## src/rtl/carfield_vip_pkg.sv

```systemverilog
// Shared types and helpers for the carfield VIP preload master: FSM states,
// AXI constants and the AXI4 request/response structs of the driven port.
package carfield_vip_pkg;

  typedef enum logic [2:0] {IDLE, CALC, AW, W, B, DONE} vip_preload_state_e;

  localparam int unsigned Page4k       = 4096;
  localparam int unsigned AxiAddrWidth = 48;
  localparam int unsigned AxiDataWidth = 64;
  localparam int unsigned AxiIdWidth   = 2;
  localparam int unsigned AxiUserWidth = 1;

  localparam logic [1:0] AxiBurstIncr  = 2'b01;
  localparam logic [1:0] AxiRespOkay   = 2'b00;
  localparam logic [1:0] AxiRespSlvErr = 2'b10;

  typedef struct packed {
    logic [AxiIdWidth-1:0]   id;
    logic [AxiAddrWidth-1:0] addr;
    logic [7:0]              len;
    logic [2:0]              size;
    logic [1:0]              burst;
    logic                    lock;
    logic [3:0]              cache;
    logic [2:0]              prot;
    logic [3:0]              qos;
    logic [3:0]              region;
    logic [5:0]              atop;
    logic [AxiUserWidth-1:0] user;
  } axi_aw_chan_t;

  typedef struct packed {
    logic [AxiDataWidth-1:0]   data;
    logic [AxiDataWidth/8-1:0] strb;
    logic                      last;
    logic [AxiUserWidth-1:0]   user;
  } axi_w_chan_t;

  typedef struct packed {
    logic [AxiIdWidth-1:0]   id;
    logic [1:0]              resp;
    logic [AxiUserWidth-1:0] user;
  } axi_b_chan_t;

  typedef struct packed {
    logic [AxiIdWidth-1:0]   id;
    logic [AxiAddrWidth-1:0] addr;
    logic [7:0]              len;
    logic [2:0]              size;
    logic [1:0]              burst;
    logic                    lock;
    logic [3:0]              cache;
    logic [2:0]              prot;
    logic [3:0]              qos;
    logic [3:0]              region;
    logic [AxiUserWidth-1:0] user;
  } axi_ar_chan_t;

  typedef struct packed {
    logic [AxiIdWidth-1:0]   id;
    logic [AxiDataWidth-1:0] data;
    logic [1:0]              resp;
    logic                    last;
    logic [AxiUserWidth-1:0] user;
  } axi_r_chan_t;

  typedef struct packed {
    axi_aw_chan_t aw;
    logic         aw_valid;
    axi_w_chan_t  w;
    logic         w_valid;
    logic         b_ready;
    axi_ar_chan_t ar;
    logic         ar_valid;
    logic         r_ready;
  } axi_mst_req_t;

  typedef struct packed {
    logic         aw_ready;
    logic         ar_ready;
    logic         w_ready;
    logic         b_valid;
    axi_b_chan_t  b;
    logic         r_valid;
    axi_r_chan_t  r;
  } axi_mst_rsp_t;

  // Beats that fit between a page offset and the next 4 KiB boundary.
  function automatic logic [31:0] beats_to_4k(input logic [11:0] addr,
                                              input int unsigned bytes_per_beat);
    return 32'((Page4k - 32'(addr)) / bytes_per_beat);
  endfunction

endpackage

```

## src/rtl/vip_axi_burst_len_calc.sv

```systemverilog
// Burst length selection: min(remaining, max burst, beats left in the 4 KiB page).
module vip_axi_burst_len_calc
  import carfield_vip_pkg::*;
#(
  parameter int unsigned DataWidth = 64,
  parameter int unsigned MaxBeats  = 16
) (
  input  logic [31:0] remaining,
  input  logic [11:0] addr,
  output logic [8:0]  len
);

  localparam int unsigned BytesPerBeat = DataWidth / 8;

  logic [31:0] to_page;
  logic [31:0] lim;

  always_comb begin
    to_page = beats_to_4k(addr, BytesPerBeat);
    lim     = (remaining < 32'(MaxBeats)) ? remaining : 32'(MaxBeats);
    if (to_page < lim) lim = to_page;
    len = 9'(lim);
  end

endmodule

```

## src/rtl/vip_axi_preload_mst.sv

```systemverilog
// AXI4 write master turning (start address, beat count) + word stream into
// INCR bursts that respect the burst size limit and 4 KiB boundaries.
module vip_axi_preload_mst
  import carfield_vip_pkg::*;
#(
  parameter int unsigned AddrWidth  = 48,
  parameter int unsigned DataWidth  = 64,
  parameter int unsigned IdWidth    = 2,
  parameter int unsigned AxiId      = 0,
  parameter int unsigned BurstBytes = 1024,
  parameter type axi_req_t = carfield_vip_pkg::axi_mst_req_t,
  parameter type axi_rsp_t = carfield_vip_pkg::axi_mst_rsp_t
) (
  input  logic                 clk_i,
  input  logic                 rst_i,
  input  logic                 cmd_valid_i,
  output logic                 cmd_ready_o,
  input  logic [AddrWidth-1:0] cmd_addr_i,
  input  logic [31:0]          cmd_beats_i,
  input  logic                 data_valid_i,
  output logic                 data_ready_o,
  input  logic [DataWidth-1:0] data_i,
  output axi_req_t             axi_req_o,
  input  axi_rsp_t             axi_rsp_i,
  output logic                 busy_o,
  output logic                 done_o,
  output logic                 err_o,
  output logic [31:0]          beats_done_o
);

  localparam int unsigned BytesPerBeat  = DataWidth / 8;
  localparam int unsigned SizeLog2      = $clog2(BytesPerBeat);
  localparam int unsigned BeatsPerBurst = BurstBytes / BytesPerBeat;
  localparam int unsigned MaxBeats      = (BeatsPerBurst < 256) ? BeatsPerBurst : 256;

  vip_preload_state_e   state_q;
  logic [AddrWidth-1:0] addr_q;
  logic [31:0]          remaining_q;
  logic [8:0]           len_q;
  logic [8:0]           beat_q;
  logic [8:0]           calc_len;
  logic                 aw_valid_q;
  logic                 b_ready_q;
  logic                 done_q;
  logic                 err_q;
  logic [31:0]          beats_done_q;
  logic                 in_w;
  logic                 w_last;
  logic                 w_fire;
  logic                 misaligned;
  logic                 unused_rsp;

  vip_axi_burst_len_calc #(
    .DataWidth (DataWidth),
    .MaxBeats  (MaxBeats)
  ) i_len_calc (
    .remaining (remaining_q),
    .addr      (addr_q[11:0]),
    .len       (calc_len)
  );

  assign in_w       = (state_q == W);
  assign w_last     = (beat_q == len_q - 9'd1);
  assign w_fire     = in_w & data_valid_i & axi_rsp_i.w_ready;
  assign misaligned = (cmd_addr_i & AddrWidth'(BytesPerBeat - 1)) != '0;
  assign unused_rsp = ^axi_rsp_i;

  always_ff @(posedge clk_i) begin
    if (rst_i) begin
      state_q      <= IDLE;
      addr_q       <= '0;
      remaining_q  <= '0;
      len_q        <= '0;
      beat_q       <= '0;
      aw_valid_q   <= 1'b0;
      b_ready_q    <= 1'b0;
      done_q       <= 1'b0;
      err_q        <= 1'b0;
      beats_done_q <= '0;
    end else begin
      done_q <= 1'b0;
      case (state_q)
        IDLE: begin
          if (cmd_valid_i) begin
            addr_q       <= cmd_addr_i;
            remaining_q  <= cmd_beats_i;
            err_q        <= 1'b0;
            beats_done_q <= '0;
            if (cmd_beats_i == '0) begin
              state_q <= DONE;
            end else if (misaligned) begin
              err_q   <= 1'b1;
              state_q <= DONE;
            end else begin
              state_q <= CALC;
            end
          end
        end
        CALC: begin
          len_q      <= calc_len;
          aw_valid_q <= 1'b1;
          state_q    <= AW;
        end
        AW: begin
          if (axi_rsp_i.aw_ready) begin
            aw_valid_q <= 1'b0;
            beat_q     <= '0;
            state_q    <= W;
          end
        end
        W: begin
          if (w_fire) begin
            beat_q <= beat_q + 9'd1;
            if (w_last) begin
              b_ready_q <= 1'b1;
              state_q   <= B;
            end
          end
        end
        B: begin
          // An error response is recorded but the command keeps going so the stream drains.
          if (axi_rsp_i.b_valid) begin
            b_ready_q    <= 1'b0;
            if (axi_rsp_i.b.resp != AxiRespOkay) err_q <= 1'b1;
            beats_done_q <= beats_done_q + 32'(len_q);
            addr_q       <= addr_q + (AddrWidth'(len_q) << SizeLog2);
            remaining_q  <= remaining_q - 32'(len_q);
            state_q      <= (remaining_q == 32'(len_q)) ? DONE : CALC;
          end
        end
        DONE: begin
          done_q  <= 1'b1;
          state_q <= IDLE;
        end
        default: state_q <= IDLE;
      endcase
    end
  end

  // AW fields come straight from stable registers; W is a zero-latency pass-through.
  always_comb begin
    axi_req_o          = '0;
    axi_req_o.aw.id    = IdWidth'(AxiId);
    axi_req_o.aw.addr  = addr_q;
    axi_req_o.aw.len   = 8'(len_q - 9'd1);
    axi_req_o.aw.size  = 3'(SizeLog2);
    axi_req_o.aw.burst = AxiBurstIncr;
    axi_req_o.aw_valid = aw_valid_q;
    axi_req_o.w.data   = data_i;
    axi_req_o.w.strb   = '1;
    axi_req_o.w.last   = w_last;
    axi_req_o.w_valid  = in_w & data_valid_i;
    axi_req_o.b_ready  = b_ready_q;
    axi_req_o.r_ready  = 1'b1;
  end

  assign data_ready_o = in_w & axi_rsp_i.w_ready;
  assign cmd_ready_o  = (state_q == IDLE);
  assign busy_o       = (state_q != IDLE);
  assign done_o       = done_q;
  assign err_o        = err_q;
  assign beats_done_o = beats_done_q;

endmodule

```

## config.mk

```make
export PLATFORM = asap7
export DESIGN_NAME = vip_axi_preload_mst
export DESIGN_NICKNAME = d
export VERILOG_FILES = /design/src/rtl/carfield_vip_pkg.sv /design/src/rtl/vip_axi_burst_len_calc.sv /design/src/rtl/vip_axi_preload_mst.sv
export SDC_FILE = /design/constraint.sdc
export NUM_CORES = 1
export LEC_CHECK = 0
export BUFFER_PORTS_ARGS = -buffer_cell BUFx2_ASAP7_75t_R
export CAP_MARGIN = 10
export CELL_PAD_IN_SITES_DETAIL_PLACEMENT = 0
export CELL_PAD_IN_SITES_GLOBAL_PLACEMENT = 1
export CORE_MARGIN = 2
export CORE_UTILIZATION = 40
export CORNER = TC
export DETAILED_ROUTE_END_ITERATION = 8
export GPL_ROUTABILITY_DRIVEN = 0
export PLACE_DENSITY = 0.87
export SYNTH_ARGS = -nofsm -noshare
export SYNTH_HDL_FRONTEND = slang
export SYNTH_SLANG_ARGS = --single-unit
```

## constraint.sdc

```tcl
# times in ps, capacitances in fF
create_clock -name clk_i -period 875 [get_ports clk_i]
set_clock_uncertainty 10 [all_clocks]
set_input_delay 87.5 -clock clk_i [delete_from_list [all_inputs] [get_ports clk_i]]
set_output_delay 87.5 -clock clk_i [all_outputs]
set_load 5 [all_outputs]
```

Word level (Yosys, flattened, before mapping)

Cells that the tools add are included.

Word-level logic and storage cells: 85
Register bits after elaboration: 137
Bits of input ports: 228
Output and inout bits: 282

Add/subtract/negate cells: 6
Magnitude comparators: 2
Multiplexer cells: 36
Equality and inequality tests: 13
Reduce and logical (&&, ||, !) cells: 15
Bitwise operators: 3

Operators with widths:

| operator                                                                      | count |
|---|---|
| 32-bit two-way mux                                                            | 5 |
| 32-bit one-hot mux with 2 select lines                                        | 2 |
| 48-bit two-way mux                                                            | 2 |
| 48-bit one-hot mux with 2 select lines                                        | 1 |
| 48-bit by 12-bit adder with 48-bit output                                     | 1 |
| 48-bit nonzero test                                                           | 1 |
| 32-bit by 9-bit adder with 32-bit output                                      | 1 |
| 32-bit by 9-bit == test with 1-bit output                                     | 1 |
| 32-bit zero test                                                              | 1 |
| 29-bit by 32-bit less-than comparator with 1-bit output                       | 1 |
| 32-bit by 8-bit less-than comparator with 1-bit output, second input constant | 1 |
| 32-bit by 9-bit subtractor with 32-bit output                                 | 1 |
| 9-bit two-way mux                                                             | 3 |
| 3-bit two-way mux                                                             | 8 |
| 9-bit one-hot mux with 2 select lines                                         | 1 |
| 3-bit one-hot mux with 5 select lines                                         | 1 |
| 13-bit by 12-bit subtractor with 14-bit output, first input constant          | 1 |
| 1-bit two-way mux                                                             | 10 |
| 2-bit nonzero test                                                            | 5 |
| 9-bit by 1-bit adder with 9-bit output, second input constant                 | 1 |
| 9-bit == test                                                                 | 1 |
| 9-bit by 1-bit subtractor with 9-bit output, second input constant            | 1 |
| 2-bit != test, second input constant                                          | 4 |
| 4-bit AND reduction                                                           | 2 |
| other kinds (11)                                                              | 19 |

Depth between registers and ports, before layout

Word-level depth: 5
Mapped depth: 14
Mapped depth without buffers: 12

Hierarchy

Synthesis repeated with hierarchy kept, for this count alone.

Cells, all modules: 1582
Area, all modules: 175.558 sq um

By module, submodules not included:

| module                 | sequential area each (sq um) | area each (sq um) | times used | cells an instance |
|---|---|---|---|---|
| vip_axi_preload_mst    | 39.949                       | 162.421           | 1          | 1455 |
| vip_axi_burst_len_calc | 0.000                        | 13.137            | 1          | 127 |

Worst setup path after synthesis

OpenSTA, ideal clock, no wires.

Path kind: register to register
Start point: reg len_q[0]
End point: reg addr_q[45]
Library setup time: 6.8 ps
Cell stages (with the launch flop): 14
Slack: 311.1 ps
Data required time: 858.2 ps
Arrival: 547.1 ps
Period minus slack after synthesis: 563.9 ps
Path buffers: 1
Cells stage by stage: DFFHQNx1 -> BUFx2 -> NOR2x1 -> FAx1 -> MAJx2 -> MAJx2 -> OA211x2 -> OR3x1 -> OR3x2 -> OR5x1 -> OR5x1 -> OR2x2 -> OR3x1 -> OA211x2

Longest elaborated chain between the ends: 3

RTL lines:

| what                                      | line                       | source |
|---|---|---|
| start, declared                           | vip_axi_preload_mst.sv:39  | `logic [8:0] len_q;` |
| start signal, assigned                    | vip_axi_preload_mst.sv:100 | `len_q <= calc_len;` |
| 48-bit by 12-bit adder with 48-bit output | vip_axi_preload_mst.sv:126 | `addr_q <= addr_q + (AddrWidth'(len_q) << SizeLog2);` |
| 48-bit two-way mux                        | vip_axi_preload_mst.sv:122 | `if (axi_rsp_i.b_valid) begin` |
| 48-bit one-hot mux with 2 select lines    | vip_axi_preload_mst.sv:82  | `case (state_q)` |
| end signal, assigned                      | vip_axi_preload_mst.sv:85  | `addr_q <= cmd_addr_i;` |
| end signal, assigned                      | vip_axi_preload_mst.sv:126 |  |
| end, declared                             | vip_axi_preload_mst.sv:37  | `logic [AddrWidth-1:0] addr_q;` |

No other way between the ends. The select of a mux whose other input is x is not followed.
A chain may end at the register's enable or synchronous reset.

Worst setup path after layout

Start point: reg len_q[1]
End point: reg addr_q[45]

Same word-level chain as after synthesis.

==> tab_implementation.tex <==
\begin{tabular}{lr}
\hline
Metric & Value \\
\hline
\multicolumn{2}{l}{\textbf{Outcome}} \\
\quad Status & complete, no violations \\
\multicolumn{2}{l}{\textbf{Timing}} \\
\quad Worst hold margin & $\sim$14 ps \\
\quad Worst relative slew slack & between 10\% and 20\% \\
\quad Maximum achievable frequency & between 1000 and 1500 MHz \\
\quad Final worst slack & 203 ps \\
\quad RSZ-0062 raised after global routing & no \\
\quad Final-report setup violation count & 0 \\
\quad Hold Violations, Final & 0 \\
\quad Time the worst path needs with I/O delays and setup & 672 ps \\
\quad Ratio of final minimum period to clock period & around 77\% \\
\quad Total Negative Setup Slacks & 0 ps \\
\quad Worst-margin pin slew & approximately 280 ps \\
\quad Number of slew-limit violations in the final report & 0 \\
\multicolumn{2}{l}{\textbf{Pwr}} \\
\quad Worst vdd ir & 2.52 mV \\
\quad Lkg Pwr & between 100 and 150 nW \\
\quad Pwr dens & $\sim$8300 nW/um\^{}2 \\
\quad Total chip power & 1.39 mW \\
\multicolumn{2}{l}{\textbf{Worst setup path}} \\
\quad Setup CP Type & reg2reg \\
\quad Arrival time of the worst setup path & between 700 and 800 ps \\
\quad Req. time, crit path & 945 ps \\
\quad Critical path startpoint category & flip-flop \\
\quad Reg2Reg Setup Slack & 203 ps \\
\quad Kind of capture point of the worst setup path & flip-flop \\
\quad Peak fanout along the critical path & 12 \\
\multicolumn{2}{l}{\textbf{Die}} \\
\quad Number of ports placed on the die boundary & approximately 500 \\
\quad Height of the die & between 20 and 25 um \\
\quad Initial standard-cell utilization of the core & 40.9\% \\
\quad Number of rows in the core area & between 70 and 80 \\
\quad Die extent in x & $\sim$24 um \\
\quad Die Outline Area & $\sim$570 um\^{}2 \\
\quad Area of the core region & between 300 and 400 um\^{}2 \\
\multicolumn{2}{l}{\textbf{Placement}} \\
\quad Cell area after placement & around 160 um\^{}2 \\
\quad HPWL after detailed placement & $\sim$3300 um \\
\quad Worst setup timing slack at the placement stage & 215 ps \\
\quad IO buf count & between 150 and 200 \\
\quad \# placed instances & approximately 1,600 \\
\multicolumn{2}{l}{\textbf{Clock tree}} \\
\quad Count of hold-fix buffers inserted at cts & 0 \\
\quad Deepest clock path buffer count & 2 \\
\quad Count of cells resized by post-cts repair & 0 \\
\quad Num Clock Sinks & about 140 \\
\quad Post-CTS setup buffer count & 0 \\
\quad Total number of H-tree levels & 4 \\
\quad Clock root buffer & BUFx4\_ASAP7\_75t\_R \\
\quad Clock Latency Late Sink & 87 ps \\
\quad CTS clock-pin slew for the worst setup and hold paths & $\sim$16 ps \\
\quad Clock tree from TritonCTS & done \\
\quad Clock buffers created by TritonCTS & 17 \\
\multicolumn{2}{l}{\textbf{Routing}} \\
\quad Via count & about 13,000 \\
\quad Wire length per cell after detailed routing & 2.73 um \\
\quad Highest metal used & M6 \\
\quad M4 routed wirelength & approximately 550 um \\
\quad M3 Routed Length & 1920 um \\
\quad Number of detailed-route iterations in the first pass & 4 \\
\quad DRC violations left & 0 \\
\quad Via density per instance & between 7 and 8 \\
\quad Residual antenna-violating net count after detailed routing & 0 \\
\quad Initial detailed-routing violation count & approximately 290 \\
\quad M2 wire length & between 1500 and 2000 um \\
\quad Post-detailed-routing wire length & 4360 um \\
\multicolumn{2}{l}{\textbf{Finish}} \\
\quad Antenna diodes & 0 \\
\quad Share of final-layout standard cells stronger than drive strength 1 & 36.1\% \\
\quad Net count, final & between 1,500 and 2,000 \\
\quad Final cell count without fillers & 1,600 \\
\quad Synthesis-to-layout area growth & 6.07\% \\
\quad Final non-filler cell area & approximately 170 um\^{}2 \\
\quad Leading cell type in the layout, fill and taps excluded & BUFx2\_ASAP7\_75t\_R \\
\quad Commonest cells after routing, fill and taps aside & BUFx2\_ASAP7\_75t\_R, INVx1\_ASAP7\_75t\_R, DFFHQNx1\_ASAP7\_75t\_R, TIELOx1\_ASAP7\_75t\_R, XNOR2x2\_ASAP7\_75t\_R \\
\quad Final design utilization & 43.4\% \\
\multicolumn{2}{l}{\textbf{Logic synthesis}} \\
\quad Distinct cell type count after synthesis & 43 \\
\quad Synthesized instance count & between 1,000 and 1,500 \\
\quad FF+latch count, synth & 136 \\
\quad Synthesized cell area & between 150 and 200 um\^{}2 \\
\quad Synth Area per Inst & about 0.11 um\^{}2 \\
\quad Flip-flop cell with the highest count after synthesis & DFFHQNx1\_ASAP7\_75t\_R \\
\quad Ys async rst share & 0\% \\
\quad Yosys synthesis warning count & 1 \\
\quad Sequential fraction of the synthesis area & 25.2\% \\
\multicolumn{2}{l}{\textbf{GRT}} \\
\quad Combined global-route utilization of all metal layers & around 9\% \\
\quad Vias in the first global route & 11,100 \\
\quad Global-route wire length before repair & 6360 um \\
\quad Maximum number of pins on one net before global-route repair & a little under 80 \\
\quad GRT Residual Overflow & 0 \\
\multicolumn{2}{l}{\textbf{Hold path}} \\
\quad Type of the worst min-delay path & in2reg \\
\multicolumn{2}{l}{\textbf{Flow run}} \\
\quad Maximum capacitance violations & 0 \\
\hline
\end{tabular}
registers in the layout (all words and copies together), names as in the netlist:
register      count
beats_done_o     32
aw_valid_q        1
addr_q           48
state_q           3
b_ready_q         1
beat_q            9
done_o            1
err_o             1
len_q             8
remaining_q      32
where the power goes:
part           internal, mW  switching [mW]  leakage, nW  total (mW)
registers             0.271          0.0808         30.3       0.352
clock network         0.133          0.0769         8.53       0.210
logic                 0.368           0.462          106       0.831
total                 0.772           0.620          144        1.39
cell usage after synthesis (2+ instances only):
cell type	n	share of area, %
NOR3x1_ASAP7_75t_R	2	0.20
XOR2x2_ASAP7_75t_R	12	1.2
OAI22x1_ASAP7_75t_R	12	1.1
MAJx2_ASAP7_75t_R	22	1.8
OR4x2_ASAP7_75t_R	4	0.30
XNOR2x2_ASAP7_75t_R	68	6.9
AO32x1_ASAP7_75t_R	27	2.0
OA22x2_ASAP7_75t_R	7	0.65
OA211x2_ASAP7_75t_R	41	3.0
DFFHQNx1_ASAP7_75t_R	136	25
AO221x1_ASAP7_75t_R	30	2.8
NAND2x1_ASAP7_75t_R	47	2.6
AOI21x1_ASAP7_75t_R	40	3.0
AND5x1_ASAP7_75t_R	16	1.2
NAND3x1_ASAP7_75t_R	5	0.51
AOI221x1_ASAP7_75t_R	8	1.0
OA21x2_ASAP7_75t_R	52	3.4
OA31x2_ASAP7_75t_R	3	0.42
AO222x2_ASAP7_75t_R	4	0.45
AND3x1_ASAP7_75t_R	56	3.1
FAx1_ASAP7_75t_R	3	0.39
BUFx2_ASAP7_75t_R	268	12
AO21x1_ASAP7_75t_R	64	3.6
OR4x1_ASAP7_75t_R	22	1.4
OAI21x1_ASAP7_75t_R	27	2.0
AND2x2_ASAP7_75t_R	53	2.9
AO22x1_ASAP7_75t_R	6	0.50
OR3x1_ASAP7_75t_R	64	3.6
OR5x1_ASAP7_75t_R	17	1.3
OR2x2_ASAP7_75t_R	29	1.6
INVx1_ASAP7_75t_R	173	4.8
AO211x2_ASAP7_75t_R	3	0.45
AOI211x1_ASAP7_75t_R	3	0.33
AO31x2_ASAP7_75t_R	2	0.30
AND4x1_ASAP7_75t_R	19	1.2
NOR2x1_ASAP7_75t_R	32	1.8
cell families (layout without fill, tap and decap cells):
kind of cell | count (synthesis) | count (layout) | synth area share [%]
flops | 136 | 136 | 25.2
fa+ha+maj | 25 | 25 | 2.23
buf+inv | 443 | 396 | 17.4
xor+xnor | 80 | 80 | 8.16
simple gates | 367 | 367 | 21.8
other cells | 2 | 121 | 0.0556
compound gates | 331 | 331 | 25.2
final cells by class:
cell class | instances | area [um^2]
Tap cell | 144 | 4.20
Sequential cell | 136 | 39.7
Clock buffer | 30 | 5.70
Clock inverter | 2 | 0.146
Multi-Input combinational cell | 803 | 90.2
Inverter | 173 | 7.58
Fill cell | 2043 | 217
Timing Repair Buffer | 191 | 14.0
Tie cell | 121 | 5.29
worst max-delay path, stage by stage, from the launching register on:
cell and delay (ps):
DFFHQNx1_ASAP7_75t_R 85, INVx1_ASAP7_75t_R 67, FAx1_ASAP7_75t_R 54, MAJx2_ASAP7_75t_R 41, MAJx2_ASAP7_75t_R 33, OA211x2_ASAP7_75t_R 35
OR3x1_ASAP7_75t_R 62, OR3x2_ASAP7_75t_R 59, OR5x1_ASAP7_75t_R 59, OR5x1_ASAP7_75t_R 57, OR2x2_ASAP7_75t_R 30, OR3x1_ASAP7_75t_R 28
OA211x2_ASAP7_75t_R 36
layer usage:
layer | up-vias | global-route usage [%]
M4 | 283 | 3.63
M7 | - | 0
M2 | 6642 | 20.1
M5 | 30 | 2.96
M3 | 959 | 16.7
M6 | 0 | 0.216
M1 | 4603 | -
path summary, 6_finish.rpt:
path,start,to,depth (start not counted)
max,len_q[1]$_SDFFE_PP0P_,addr_q[45]$_SDFFE_PP0P_,12
min,cmd_addr_i[11],addr_q[11]$_SDFFE_PP0P_,3
max reg2reg,len_q[1]$_SDFFE_PP0P_,addr_q[45]$_SDFFE_PP0P_,12
min reg2reg,beats_done_o[30]$_SDFFE_PP0P_,beats_done_o[30]$_SDFFE_PP0P_,2
No activity file was read; power rests on OpenSTA's default activity.
